$ cat src/rtl/adder_pkg.sv
// Shared types and elaboration helpers for the chunked sequential adder.
package adder_pkg;

  typedef enum logic [1:0] {IDLE, ADD, DONE} state_e;

  function automatic int nchunk(int width, int chunk);
    return (width + chunk - 1) / chunk;
  endfunction

  // Index register must stay at least one bit wide even for a single chunk.
  function automatic int idx_width(int n);
    return (n > 1) ? $clog2(n) : 1;
  endfunction

endpackage

$ cat src/rtl/seq_chunk_adder_if.sv
// Operand/result handshake bundle between the adder and its producer/consumer.
interface seq_chunk_adder_if #(parameter int WIDTH = 16);
  logic             in_valid;
  logic             in_ready;
  logic [WIDTH-1:0] a;
  logic [WIDTH-1:0] b;
  logic             cin;
  logic             out_valid;
  logic             out_ready;
  logic [WIDTH-1:0] sum;
  logic             cout;
  logic             ovf;

  modport master (output in_valid, a, b, cin, out_ready,
                  input  in_ready, out_valid, sum, cout, ovf);
  modport slave  (input  in_valid, a, b, cin, out_ready,
                  output in_ready, out_valid, sum, cout, ovf);
endinterface

$ cat src/rtl/chunk_adder.sv
// Combinational CHUNK-bit adder; also exposes the carry into its top bit for overflow detection.
module chunk_adder #(
  parameter int CHUNK = 4
) (
  input  logic [CHUNK-1:0] x,
  input  logic [CHUNK-1:0] y,
  input  logic             ci,
  output logic [CHUNK-1:0] s,
  output logic             co,
  output logic             c_msb_in
);
  logic [CHUNK:0] full;

  assign full     = {1'b0, x} + {1'b0, y} + {{CHUNK{1'b0}}, ci};
  assign s        = full[CHUNK-1:0];
  assign co       = full[CHUNK];
  // The sum bit is x^y^carry_in, so the incoming carry falls out by xor-ing it back.
  assign c_msb_in = x[CHUNK-1] ^ y[CHUNK-1] ^ s[CHUNK-1];
endmodule

$ cat src/rtl/seq_chunk_adder.sv
// Multi-cycle ripple adder: WIDTH-bit a+b+cin computed CHUNK bits per clock through one shared adder.
module seq_chunk_adder
  import adder_pkg::*;
#(
  parameter int WIDTH = 16,
  parameter int CHUNK = 4
) (
  input  logic         clk,
  input  logic         rst_n,
  seq_chunk_adder_if.slave bus
);
  localparam int NCHUNK = nchunk(WIDTH, CHUNK);
  localparam int IW     = idx_width(NCHUNK);
  localparam int PW     = NCHUNK * CHUNK;
  localparam int LASTW  = WIDTH - (NCHUNK - 1) * CHUNK;
  localparam logic [IW-1:0] LAST_IDX = IW'(NCHUNK - 1);

  state_e           state_q, state_d;
  logic [IW-1:0]    idx_q, idx_d;
  logic             carry_q, carry_d;
  logic [WIDTH-1:0] a_q, a_d, b_q, b_d, sum_q, sum_d;
  logic             cout_q, cout_d, ovf_q, ovf_d;

  logic [NCHUNK-1:0][CHUNK-1:0] a_ch, b_ch, sum_ch;
  logic [CHUNK-1:0] x, y, cs;
  logic             co, cmsb, last_co, last_ci;

  // Zero-pad operands to a whole number of chunks.
  assign a_ch = PW'(a_q);
  assign b_ch = PW'(b_q);
  assign x    = a_ch[idx_q];
  assign y    = b_ch[idx_q];

  chunk_adder #(.CHUNK(CHUNK)) u_chunk (
    .x        (x),
    .y        (y),
    .ci       (carry_q),
    .s        (cs),
    .co       (co),
    .c_msb_in (cmsb)
  );

  // With a partial last chunk, the true MSB sits at bit LASTW-1 of that chunk.
  if (LASTW == CHUNK) begin : g_full_last
    assign last_co = co;
    assign last_ci = cmsb;
  end else begin : g_part_last
    logic unused_cmsb;
    assign unused_cmsb = cmsb;
    assign last_co     = cs[LASTW];
    assign last_ci     = x[LASTW-1] ^ y[LASTW-1] ^ cs[LASTW-1];
  end

  always_ff @(posedge clk or negedge rst_n) begin
    if (!rst_n) begin
      state_q <= IDLE;
      idx_q   <= '0;
      carry_q <= 1'b0;
      a_q     <= '0;
      b_q     <= '0;
      sum_q   <= '0;
      cout_q  <= 1'b0;
      ovf_q   <= 1'b0;
    end else begin
      state_q <= state_d;
      idx_q   <= idx_d;
      carry_q <= carry_d;
      a_q     <= a_d;
      b_q     <= b_d;
      sum_q   <= sum_d;
      cout_q  <= cout_d;
      ovf_q   <= ovf_d;
    end
  end

  always_comb begin
    state_d       = state_q;
    idx_d         = idx_q;
    carry_d       = carry_q;
    a_d           = a_q;
    b_d           = b_q;
    sum_d         = sum_q;
    cout_d        = cout_q;
    ovf_d         = ovf_q;
    sum_ch        = PW'(sum_q);
    bus.in_ready  = 1'b0;
    bus.out_valid = 1'b0;
    unique case (state_q)
      IDLE: begin
        bus.in_ready = 1'b1;
        if (bus.in_valid) begin
          a_d     = bus.a;
          b_d     = bus.b;
          carry_d = bus.cin;
          idx_d   = '0;
          state_d = ADD;
        end
      end
      ADD: begin
        sum_ch[idx_q] = cs;
        sum_d         = WIDTH'(sum_ch);
        carry_d       = co;
        idx_d         = idx_q + 1'b1;
        if (idx_q == LAST_IDX) begin
          cout_d  = last_co;
          ovf_d   = last_ci ^ last_co;
          state_d = DONE;
        end
      end
      DONE: begin
        bus.out_valid = 1'b1;
        // Retiring and accepting share one edge so back-to-back adds have no bubble.
        bus.in_ready  = bus.out_ready;
        if (bus.out_ready) begin
          if (bus.in_valid) begin
            a_d     = bus.a;
            b_d     = bus.b;
            carry_d = bus.cin;
            idx_d   = '0;
            state_d = ADD;
          end else begin
            state_d = IDLE;
          end
        end
      end
      default: state_d = IDLE;
    endcase
  end

  assign bus.sum  = sum_q;
  assign bus.cout = cout_q;
  assign bus.ovf  = ovf_q;
endmodule

$ cat src/flat_wrapper.sv
// flat-port wrapper written by rule: the top's interface ports become plain ports
module seq_chunk_adder_flat import adder_pkg::*;
#(
  parameter int WIDTH = 16,
  parameter int CHUNK = 4
)
  (clk, rst_n, bus_in_valid, bus_a, bus_b, bus_cin, bus_out_ready, bus_in_ready, bus_out_valid, bus_sum, bus_cout, bus_ovf);
  seq_chunk_adder_if #(.WIDTH(WIDTH)) bus_i ();
  input  logic clk;
  input  logic rst_n;
  input wire logic [$bits(bus_i.in_valid)-1:0] bus_in_valid;
  input wire logic [$bits(bus_i.a)-1:0] bus_a;
  input wire logic [$bits(bus_i.b)-1:0] bus_b;
  input wire logic [$bits(bus_i.cin)-1:0] bus_cin;
  input wire logic [$bits(bus_i.out_ready)-1:0] bus_out_ready;
  output wire logic [$bits(bus_i.in_ready)-1:0] bus_in_ready;
  output wire logic [$bits(bus_i.out_valid)-1:0] bus_out_valid;
  output wire logic [$bits(bus_i.sum)-1:0] bus_sum;
  output wire logic [$bits(bus_i.cout)-1:0] bus_cout;
  output wire logic [$bits(bus_i.ovf)-1:0] bus_ovf;
  assign bus_i.in_valid = bus_in_valid;
  assign bus_i.a = bus_a;
  assign bus_i.b = bus_b;
  assign bus_i.cin = bus_cin;
  assign bus_i.out_ready = bus_out_ready;
  assign bus_in_ready = bus_i.in_ready;
  assign bus_out_valid = bus_i.out_valid;
  assign bus_sum = bus_i.sum;
  assign bus_cout = bus_i.cout;
  assign bus_ovf = bus_i.ovf;
  seq_chunk_adder #(.WIDTH(WIDTH), .CHUNK(CHUNK)) u_core (.clk(clk), .rst_n(rst_n), .bus(bus_i));
endmodule
$ cat config.mk
export PLATFORM = ihp-sg13g2
export DESIGN_NAME = seq_chunk_adder_flat
export DESIGN_NICKNAME = d
export VERILOG_FILES = /design/src/rtl/adder_pkg.sv /design/src/rtl/seq_chunk_adder_if.sv /design/src/rtl/chunk_adder.sv /design/src/rtl/seq_chunk_adder.sv /design/src/flat_wrapper.sv
export SDC_FILE = /design/constraint.sdc
export NUM_CORES = 1
export LEC_CHECK = 0
export ABC_AREA = 1
export BUFFER_PORTS_ARGS = -buffer_cell sg13g2_buf_2
export CORE_MARGIN = 20
export CORE_UTILIZATION = 51
export CTS_BUF_LIST = sg13g2_buf_4 sg13g2_buf_8
export DETAILED_ROUTE_END_ITERATION = 7
export HOLD_SLACK_MARGIN = 0.03
export PLACE_DENSITY = 0.9
export RECOVER_POWER = 100
export SLEW_MARGIN = 15
export SYNTH_ARGS = -nofsm -noshare
export SYNTH_HDL_FRONTEND = slang
export SYNTH_SLANG_ARGS = --single-unit
$ cat constraint.sdc
create_clock -name clk -period 1.25 [get_ports clk]
set_input_delay 0.375 -clock clk [delete_from_list [all_inputs] [get_ports clk]]
set_output_delay 0.375 -clock clk [all_outputs]
set_load 0.01 [all_outputs]
==> flow_metrics.py, run 1 <==
metrics = {
    "status": {
        "status": "finished, violations left",
        "violations": "setup timing",
    },
    "placement": {
        "dp_hpwl_microns": 7100,
        "io_buffers": 56,
        "pre_cts_ws_ps": -127,
        "routabilityCongestion": 0.526,
        "placed_area_sq_um": 5480,
    },
    "yosys": {
        "ys_ff_latch": 55,
        "yosysMostFrequentCell": "dfrbpq_1",
        "synthTopCellsByCount": "55 x dfrbpq_1, 30 x nor2_1, 29 x nand2_1",
        "synth_area_leaders": "dfrbpq_1 57%, mux2_1 8.8%, a21oi_1 5.0%, nor2_1 4.6%, nand2_1 4.4%",
        "synth_top_flop_cell": "dfrbpq_1",
        "yosysWarningCount": 1,
        "synth_area_sq_um": 4750,
        "synth_fp_nets": 295,
        "yosysTopAreaCellShare_pct": 56.7,
        "ys_types": 30,
        "yosysTopAreaCell": "dfrbpq_1",
        "syn_inst": 258,
        "syn_area_per_cell_sq_um": 18.4,
        "ys_seq_area_share_pct": 56.7,
    },
    "die": {
        "die_area_sq_um": 18600,
        "start_util_pct": 54.5,
        "boundaryPins": 57,
        "tapCellCount": 0,
        "fp.coreArea_sq_um": 8710,
        "fp.dieH_microns": 136,
        "num_rows": 24,
        "die_x_microns": 136,
    },
    "sta": {
        "relSlewSlack_pct": 90.7,
        "timing.final.ws_setup_ps": -148,
        "maxSlewViolCount": 0,
        "skew_ps": 5.21,
        "setup_violations": 15,
        "max_freq_mhz": 715,
        "holdWs_ps": 297,
        "hold_violations": 0,
        "grt_setup_unrepaired": "true",
        "finalCritPeriodShare_pct": 112,
        "fin_crit_ps": 1400,
        "worstMarginPinSlew_ps": 233,
        "drv_fanout": 0,
    },
    "grt": {
        "grt_pass1_wl_microns": 13100,
        "overflow": 0,
        "grt_pass1_vias": 2026,
        "grt_antenna_before_repair": 0,
        "grt_usage_pct": 6.50,
        "grt_max_degree": 9,
    },
    "min_path": {
        "worstHoldStart": "u_core.bus.cout",
        "min_path_cells": 2,
        "min_to": "u_core.bus.cout",
        "min_path_type": "reg2reg",
    },
    "clocking": {
        "cts_max_level": 3,
        "clock-sinks": 55,
        "clk_pin_slew_ps": 50,
        "clockBufferDepth": 2,
        "clk-insertion-delay-late_ps": 230,
        "numCtsBuffers": 9,
        "cts_tree": "done",
        "hold_buffers": 0,
        "cts-root-buf": "buf_4",
    },
    "route": {
        "vias_per_cell": 5.66,
        "wire_per_inst_microns": 24.3,
        "postRouteAntennaNets": 0,
        "drc_errors": 0,
        "totalWireLength_microns": 8910,
        "vias": 2078,
        "drtIter0Drc": 115,
        "firstDrtPassIters": 4,
    },
    "critical_path": {
        "reg2reg_depth": 15,
        "rrSetupSlack_ps": -150,
        "arrival_ps": 1510,
        "critPathRequiredTime_ps": 1370,
        "path_max_fanout": 8,
        "critPathCaptureType": "register",
        "reg2reg_to": "u_core.bus.sum[15]",
        "cp-start-kind": "register",
        "reg2reg_from": "u_core.idx_q[0]",
        "worst-setup-path-type": "reg2reg",
    },
    "finish": {
        "drive_above_1_share_pct": 27.0,
        "syn2layout_area_growth_pct": 20.8,
        "regArea_sq_um": 2700,
        "multi_input_area_sq_um": 1830,
        "insertedDiodeCount": 0,
        "final_nets": 405,
        "nFillCells": 449,
        "fin_area_sq_um": 5740,
    },
    "flow_run": {
        "maxCapViolCount": 0,
    },
}
flip-flops by register name, indices dropped and copies added, names as in the netlist:
name and flops:
u_core.bus.sum 16, u_core.bus.cout 1, u_core.bus.ovf 1, u_core.a_ch 16, u_core.b_ch 16, u_core.carry_q 1, u_core.idx_q 2, u_core.state_q 2
metal layers:
| metal | GRT usage, % | part of all wire (%) | routed length [microns] | up-vias |
|---|---|---|---|---|
| Metal1 | - | - | - | 1114 |
| Metal2 | 17.0 | 55 | 4900 | 907 |
| Metal3 | 9.86 | 40 | 3570 | 54 |
| Metal4 | 0 | 4.7 | 415 | 3 |
| Metal5 | 0 | 0.28 | 25 | - |
layout by cell type, fill, tap and decap left out, types with 4 or more instances in the layout:
cell	count
buf_4	9
nor2_2	7
nand2_1	22
buf_1	63
nand3_1	11
nor2_1	27
inv_1	18
a21oi_2	9
nor2b_1	4
o21ai_1	14
mux2_1	23
inv_2	4
buf_2	42
dfrbpq_1	53
a21oi_1	18
nand2_2	15
metrics by stage:
| stage | util, % | cells | TNS, ps |
|---|---|---|---|
| 3_5_place_dp | 62.9 | 350 | -1160 |
| 5_1_grt | 65.9 | 367 | -2600 |
| 3_3_place_gp | 62.9 | 350 | -355 |
| 2_1_floorplan | - | 258 | -0.130 |
| 4_1_cts | 65.3 | 363 | -218 |
| 6_report | 65.9 | 367 | -966 |
what timing repair did:
item | CTS | global route
resized for setup | 12 | 19
setup endpoints to repair | 19 | 19
hold endpoints to repair | 0 | 0
pin swaps | 8 | 9
setup buffers | 3 | 4
layout make-up:
class	count	share of cell area [%]
sequential	55	47.0
multi-input combinational	171	32.0
timing repair buffer	108	15.8
inverter	23	2.75
clock buffer	9	2.28
clock inverter	1	0.0949
cell families (layout without fill, tap and decap cells):
logic type | count (synthesis) | after routing | share of synthesized area, %
DFF | 55 | 55 | 56.7
AOI/OAI and AO/OA | 46 | 46 | 9.36
xor gates and xnor gates | 5 | 5 | 1.53
and+or+nand+nor | 97 | 97 | 17.1
muxes | 23 | 23 | 8.79
buffers and inverters | 32 | 141 | 6.46
critical path: stages (launching register included):
cell and delay (ps):
dfrbpq_2 260, buf_8 110, inv_8 30, nand2_2 50, nor2_2 40, nor2_2 50, nand2_2 60, nor2_2 80
o21ai_1 90, nand2_1 60, nand2_2 60, nand2_2 50, nand3_1 130, buf_2 120, nand3_1 40, nand2_1 50
how the worst max path moves through the flow:
stage                          from                  to  slack [ps]  depth (start not counted)
floorplan             bus_out_ready      u_core.a_ch[9]       -0.06                          6
global placement    u_core.idx_q[0]  u_core.bus.sum[10]         -50                          7
detailed placement  u_core.idx_q[0]   u_core.bus.sum[3]        -130                         13
CTS                 u_core.idx_q[0]   u_core.bus.sum[3]         -40                         13
global route        u_core.idx_q[0]  u_core.bus.sum[11]        -260                         15
finish              u_core.idx_q[0]  u_core.bus.sum[15]        -150                         15
Power of run 1 is not shown: default switching activity piles up to over one toggle a cycle in this logic, so the estimate is an artifact.
==> run 2: changes to the inputs <==
--- a/config.mk
+++ b/config.mk
@@ -14,6 +14,7 @@
 export HOLD_SLACK_MARGIN = 0.03
 export PLACE_DENSITY = 0.9
 export RECOVER_POWER = 100
+export REMOVE_ABC_BUFFERS = 1
 export SLEW_MARGIN = 15
 export SYNTH_ARGS = -nofsm -noshare
 export SYNTH_HDL_FRONTEND = slang
==> flow_metrics.py, run 2 (synthesis gave the netlist of run 1 again) <==
metrics = {
    "route": {
        "wire_per_inst_microns": 24.8,
        "drtIter0Drc": 75,
        "vias_per_cell": 5.75,
        "drc_errors": 0,
        "totalWireLength_microns": 9040,
        "firstDrtPassIters": 4,
        "postRouteAntennaNets": 0,
        "vias": 2092,
    },
    "finish": {
        "fin_cells": 364,
        "final_common_cell": "buf_1",
        "fin_area_sq_um": 5660,
        "nFillCells": 428,
        "final_nets": 402,
        "multi_input_area_sq_um": 1790,
        "insertedDiodeCount": 0,
        "final_cell_mix": "60 x buf_1, 53 x dfrbpq_1, 42 x buf_2",
        "drive_above_1_share_pct": 24.2,
        "regArea_sq_um": 2700,
        "syn2layout_area_growth_pct": 19.1,
    },
    "sta": {
        "max_freq_mhz": 721,
        "finalCritPeriodShare_pct": 111,
        "maxSlewViolCount": 0,
        "fin_setup_tns_ps": -1470,
        "drv_fanout": 0,
        "timing.final.ws_setup_ps": -137,
        "grt_setup_unrepaired": "true",
        "skew_ps": 6.15,
        "worstMarginPinSlew_ps": 231,
        "setup_violations": 15,
        "fin_crit_ps": 1390,
        "holdWs_ps": 300,
        "hold_violations": 0,
        "relSlewSlack_pct": 90.8,
    },
    "die": {
        "num_rows": 24,
        "die_x_microns": 136,
        "start_util_pct": 54.5,
        "tapCellCount": 0,
        "fp.dieH_microns": 136,
        "fp.coreArea_sq_um": 8710,
        "die_area_sq_um": 18600,
        "boundaryPins": 57,
    },
    "critical_path": {
        "crit_top_cell": "nand2_2",
        "reg2reg_depth": 14,
        "critPathRequiredTime_ps": 1370,
        "cp_slowest_cell": "dfrbpq_2",
        "worst-setup-path-type": "reg2reg",
        "critPathCaptureType": "register",
        "crit_chain": "buf_2 > inv_4 > nand2_2 > nor2_1 > nor2_1 > nand2_2 > nor2_2 > o21ai_1 > nand2_1 > nand2_2 > nand2_2 > nand3_1 > nand3_1 > nand2_1",
        "cp_slowest_stage_delay_ps": 230,
        "arrival_ps": 1510,
        "cp-start-kind": "register",
        "path_max_fanout": 5,
    },
    "placement": {
        "routabilityCongestion": 0.494,
        "dp_hpwl_microns": 7260,
        "io_buffers": 56,
        "placed_area_sq_um": 5500,
        "dp.cells": 349,
    },
    "clocking": {
        "cts-root-buf": "buf_4",
        "clk-insertion-delay-late_ps": 240,
        "numCtsBuffers": 9,
        "cts_tree": "done",
        "clockBufferDepth": 2,
        "clock-sinks": 55,
        "clk_pin_slew_ps": 50,
        "hold_buffers": 0,
        "cts_max_level": 3,
    },
    "min_path": {
        "min_path_type": "reg2reg",
        "min_path_cells": 2,
    },
    "flow_run": {
        "maxCapViolCount": 0,
    },
    "grt": {
        "grt_pass1_vias": 2141,
        "grt_pass1_wl_microns": 14100,
        "grt_max_degree": 9,
        "grt_antenna_before_repair": 0,
        "grt_usage_pct": 6.96,
        "overflow": 0,
    },
    "status": {
        "status": "finished, violations left",
        "violations": "setup timing",
    },
}
-- run 2: final timing paths --
| kind | startpoint | endpoint | slack [ps] |
|---|---|---|---|
| max | u_core.idx_q[0] | u_core.bus.sum[11] | -140 |
| min | u_core.bus.sum[7] | u_core.bus.sum[7] | 300 |
| max reg2reg | u_core.idx_q[0] | u_core.bus.sum[11] | -140 |
| min reg2reg | u_core.bus.sum[7] | u_core.bus.sum[7] | 300 |
| max in group asynchronous | rst_n | u_core.a_ch[10] | 340 |
| min in group asynchronous | rst_n | u_core.bus.sum[2] | 380 |
-- run 2: layer usage --
metal   up-vias  global-route usage (%)  routed length [microns]  share of wire [%]
Metal4        0                   0.231                      366                4.0
Metal1     1107                       -                        -                  -
Metal2      928                    18.6                     4990                 55
Metal5        -                       0                        0                  0
Metal3       57                    10.1                     3680                 41
-- run 2: area by class of cell --
| cell class | instances | share of cell area, % |
|---|---|---|
| Clock buffer | 9 | 2.31 |
| Timing Repair Buffer | 105 | 15.7 |
| Multi-Input combinational cell | 171 | 31.6 |
| Clock inverter | 1 | 0.0962 |
| Sequential cell | 55 | 47.7 |
| Inverter | 23 | 2.63 |
-- run 2: critical path: cells and delay by family (launching register included) --
| family | cells | cell delay [ps] |
|---|---|---|
| and+or+nand+nor | 11 | 800 |
| buffers and inverters | 2 | 130 |
| DFF | 1 | 230 |
| AOI/OAI and AO/OA | 1 | 100 |
-- run 2: timing repair --
action / 4_1_cts / 5_1_grt
pin swaps: 6 / 9
endpoints found under the setup margin: 15 / 15
gates resized for setup: 9 / 11
setup buffers: 1 / 4
-- run 2: through the flow --
step                      util, %  worst slack (ps)
after floorplan                 -              -581
after global placement       63.2             -34.9
after detailed placement     63.2              -101
after CTS                    65.2             -28.9
after global routing         64.9              -251
final                        64.9              -137
Power of run 2 is left out for the same reason.
==> run 3: changes to the inputs <==
--- a/config.mk
+++ b/config.mk
@@ -8,13 +8,14 @@
 export ABC_AREA = 1
 export BUFFER_PORTS_ARGS = -buffer_cell sg13g2_buf_2
 export CORE_MARGIN = 20
-export CORE_UTILIZATION = 51
+export CORE_UTILIZATION = 40
 export CTS_BUF_LIST = sg13g2_buf_4 sg13g2_buf_8
 export DETAILED_ROUTE_END_ITERATION = 7
 export HOLD_SLACK_MARGIN = 0.03
-export PLACE_DENSITY = 0.9
+export PLACE_DENSITY = 0.76
 export RECOVER_POWER = 100
 export REMOVE_ABC_BUFFERS = 1
+export SETUP_SLACK_MARGIN = 0.5
 export SLEW_MARGIN = 15
 export SYNTH_ARGS = -nofsm -noshare
 export SYNTH_HDL_FRONTEND = slang
==> flow_metrics.py, run 3 (synthesis gave the netlist of run 1 again) <==
metrics = {
    "critical_path": {
        "rrSetupSlack_ps": -110,
        "critPathRequiredTime_ps": 1380,
        "critPathCapture": "u_core.bus.sum[3]",
        "cp-start-kind": "register",
        "cp_top_family": "simple AND/OR/NAND/NOR gates",
        "critical_path_buf_inv_count": 3,
        "crit_cells": 14,
        "cp_slowest_stage_delay_ps": 220,
        "reg2reg_depth": 14,
        "crit_chain": "buf_8 > buf_8 > nand2_1 > nand3_1 > nand2_2 > nor2_2 > o21ai_1 > nand2_1 > nand2_2 > nand2_2 > nand3_1 > buf_4 > nand3_1 > nand2_1",
        "path_max_fanout": 6,
        "cp_slowest_cell": "dfrbpq_2",
        "arrival_ps": 1490,
        "worst-setup-path-type": "reg2reg",
        "reg2reg_from": "u_core.idx_q[0]",
        "critPathCaptureType": "register",
        "reg2reg_to": "u_core.bus.sum[3]",
        "crit_path_start": "u_core.idx_q[0]",
    },
    "clocking": {
        "cts_tree": "done",
        "clk-insertion-delay-late_ps": 240,
        "clk_pin_slew_ps": 50,
        "clock-sinks": 55,
        "hold_buffers": 0,
        "cts-root-buf": "buf_4",
        "clockBufferDepth": 2,
        "numCtsBuffers": 9,
        "cts_max_level": 3,
    },
    "finish": {
        "syn2layout_area_growth_pct": 33.4,
        "final_nets": 452,
        "drive_above_1_share_pct": 35.0,
        "fin_area_sq_um": 6340,
        "final_cell_mix": "86 x buf_1, 58 x buf_2, 51 x dfrbpq_1",
        "insertedDiodeCount": 0,
        "final_common_cell": "buf_1",
    },
    "die": {
        "boundaryPins": 57,
        "die_area_sq_um": 22200,
        "start_util_pct": 41.4,
        "fp.coreArea_sq_um": 11500,
        "tapCellCount": 0,
        "die_x_microns": 149,
        "num_rows": 28,
        "fp.dieH_microns": 149,
    },
    "placement": {
        "pre_cts_ws_ps": -147,
        "routabilityCongestion": 0.493,
        "dp_hpwl_microns": 6730,
        "placed_area_sq_um": 5560,
        "io_buffers": 56,
    },
    "sta": {
        "setup_violations": 15,
        "grt_setup_unrepaired": "true",
        "hold_violations": 0,
        "max_freq_mhz": 736,
        "skew_ps": 5.55,
        "holdWs_ps": 300,
        "timing.final.ws_setup_ps": -109,
        "finalCritPeriodShare_pct": 109,
        "fin_setup_tns_ps": -966,
        "worstMarginPinSlew_ps": 236,
        "maxSlewViolCount": 0,
        "fin_crit_ps": 1360,
        "relSlewSlack_pct": 90.6,
        "drv_fanout": 0,
    },
    "route": {
        "drc_errors": 0,
        "firstDrtPassIters": 4,
        "drtIter0Drc": 97,
        "vias": 2202,
        "totalWireLength_microns": 9660,
        "wire_per_inst_microns": 23.3,
        "vias_per_cell": 5.32,
        "postRouteAntennaNets": 0,
    },
    "grt": {
        "grt_antenna_before_repair": 0,
        "grt_usage_pct": 5.99,
        "overflow": 0,
        "grt_max_degree": 9,
        "grt_pass1_vias": 2333,
        "grt_pass1_wl_microns": 14500,
    },
    "status": {
        "violations": "setup timing",
        "status": "finished, violations left",
    },
    "flow_run": {
        "maxCapViolCount": 0,
    },
    "min_path": {
        "worstHoldStart": "u_core.a_ch[6]",
        "min_path_type": "reg2reg",
    },
}
## run 3: cell types whose count changed in the layout (fill, tap and decap cells not counted), sizes merged
cell / delta
dlygate4sd1: +2
buf: +48
## run 3: worst min-delay path by stage
stage	end	slack, ps	depth (start not counted)
after detailed placement	u_core.a_ch[6]	280	2
after global placement	u_core.a_ch[6]	280	2
after floorplan	u_core.b_ch[4]	270	2
after global routing	u_core.a_ch[6]	280	3
final	u_core.a_ch[6]	300	2
after CTS	u_core.b_ch[8]	290	3
## run 3: repair_timing
| action | 4_1_cts | 5_1_grt |
|---|---|---|
| resized for setup | 55 | 26 |
| endpoints found under the setup margin | 74 | 74 |
| pin swaps | 21 | 10 |
| setup buffers | 43 | 12 |
## run 3: cell type report
type,instances,area (sq um)
clock inverters,1,5.44
repair buffers,155,1400
inverters,23,171
flip-flops and latches,55,2700
multi-input cells,171,1920
clock buffers,9,131
fillers,644,5150
## run 3: metal layers
metal   track usage [%]  up-vias  wire length [microns]
Metal5                0        -                     14
Metal4                0        2                    169
Metal3             8.88       27                   4140
Metal2             15.9      969                   5330
Metal1                -     1204                      -
## run 3: through the flow
step | utilization (%) | instances
2_1_floorplan | - | 249
3_3_place_gp | 48.4 | 349
3_5_place_dp | 48.4 | 349
4_1_cts | 55.6 | 402
5_1_grt | 55.2 | 414
6_report | 55.2 | 414
## run 3: tightest hold or removal path: cells and delay by family (launching register included)
kind,cells,cell delay [ps]
flops,1,180
compound gates,1,50
buf+inv,1,40
Power of run 3 is left out for the same reason.
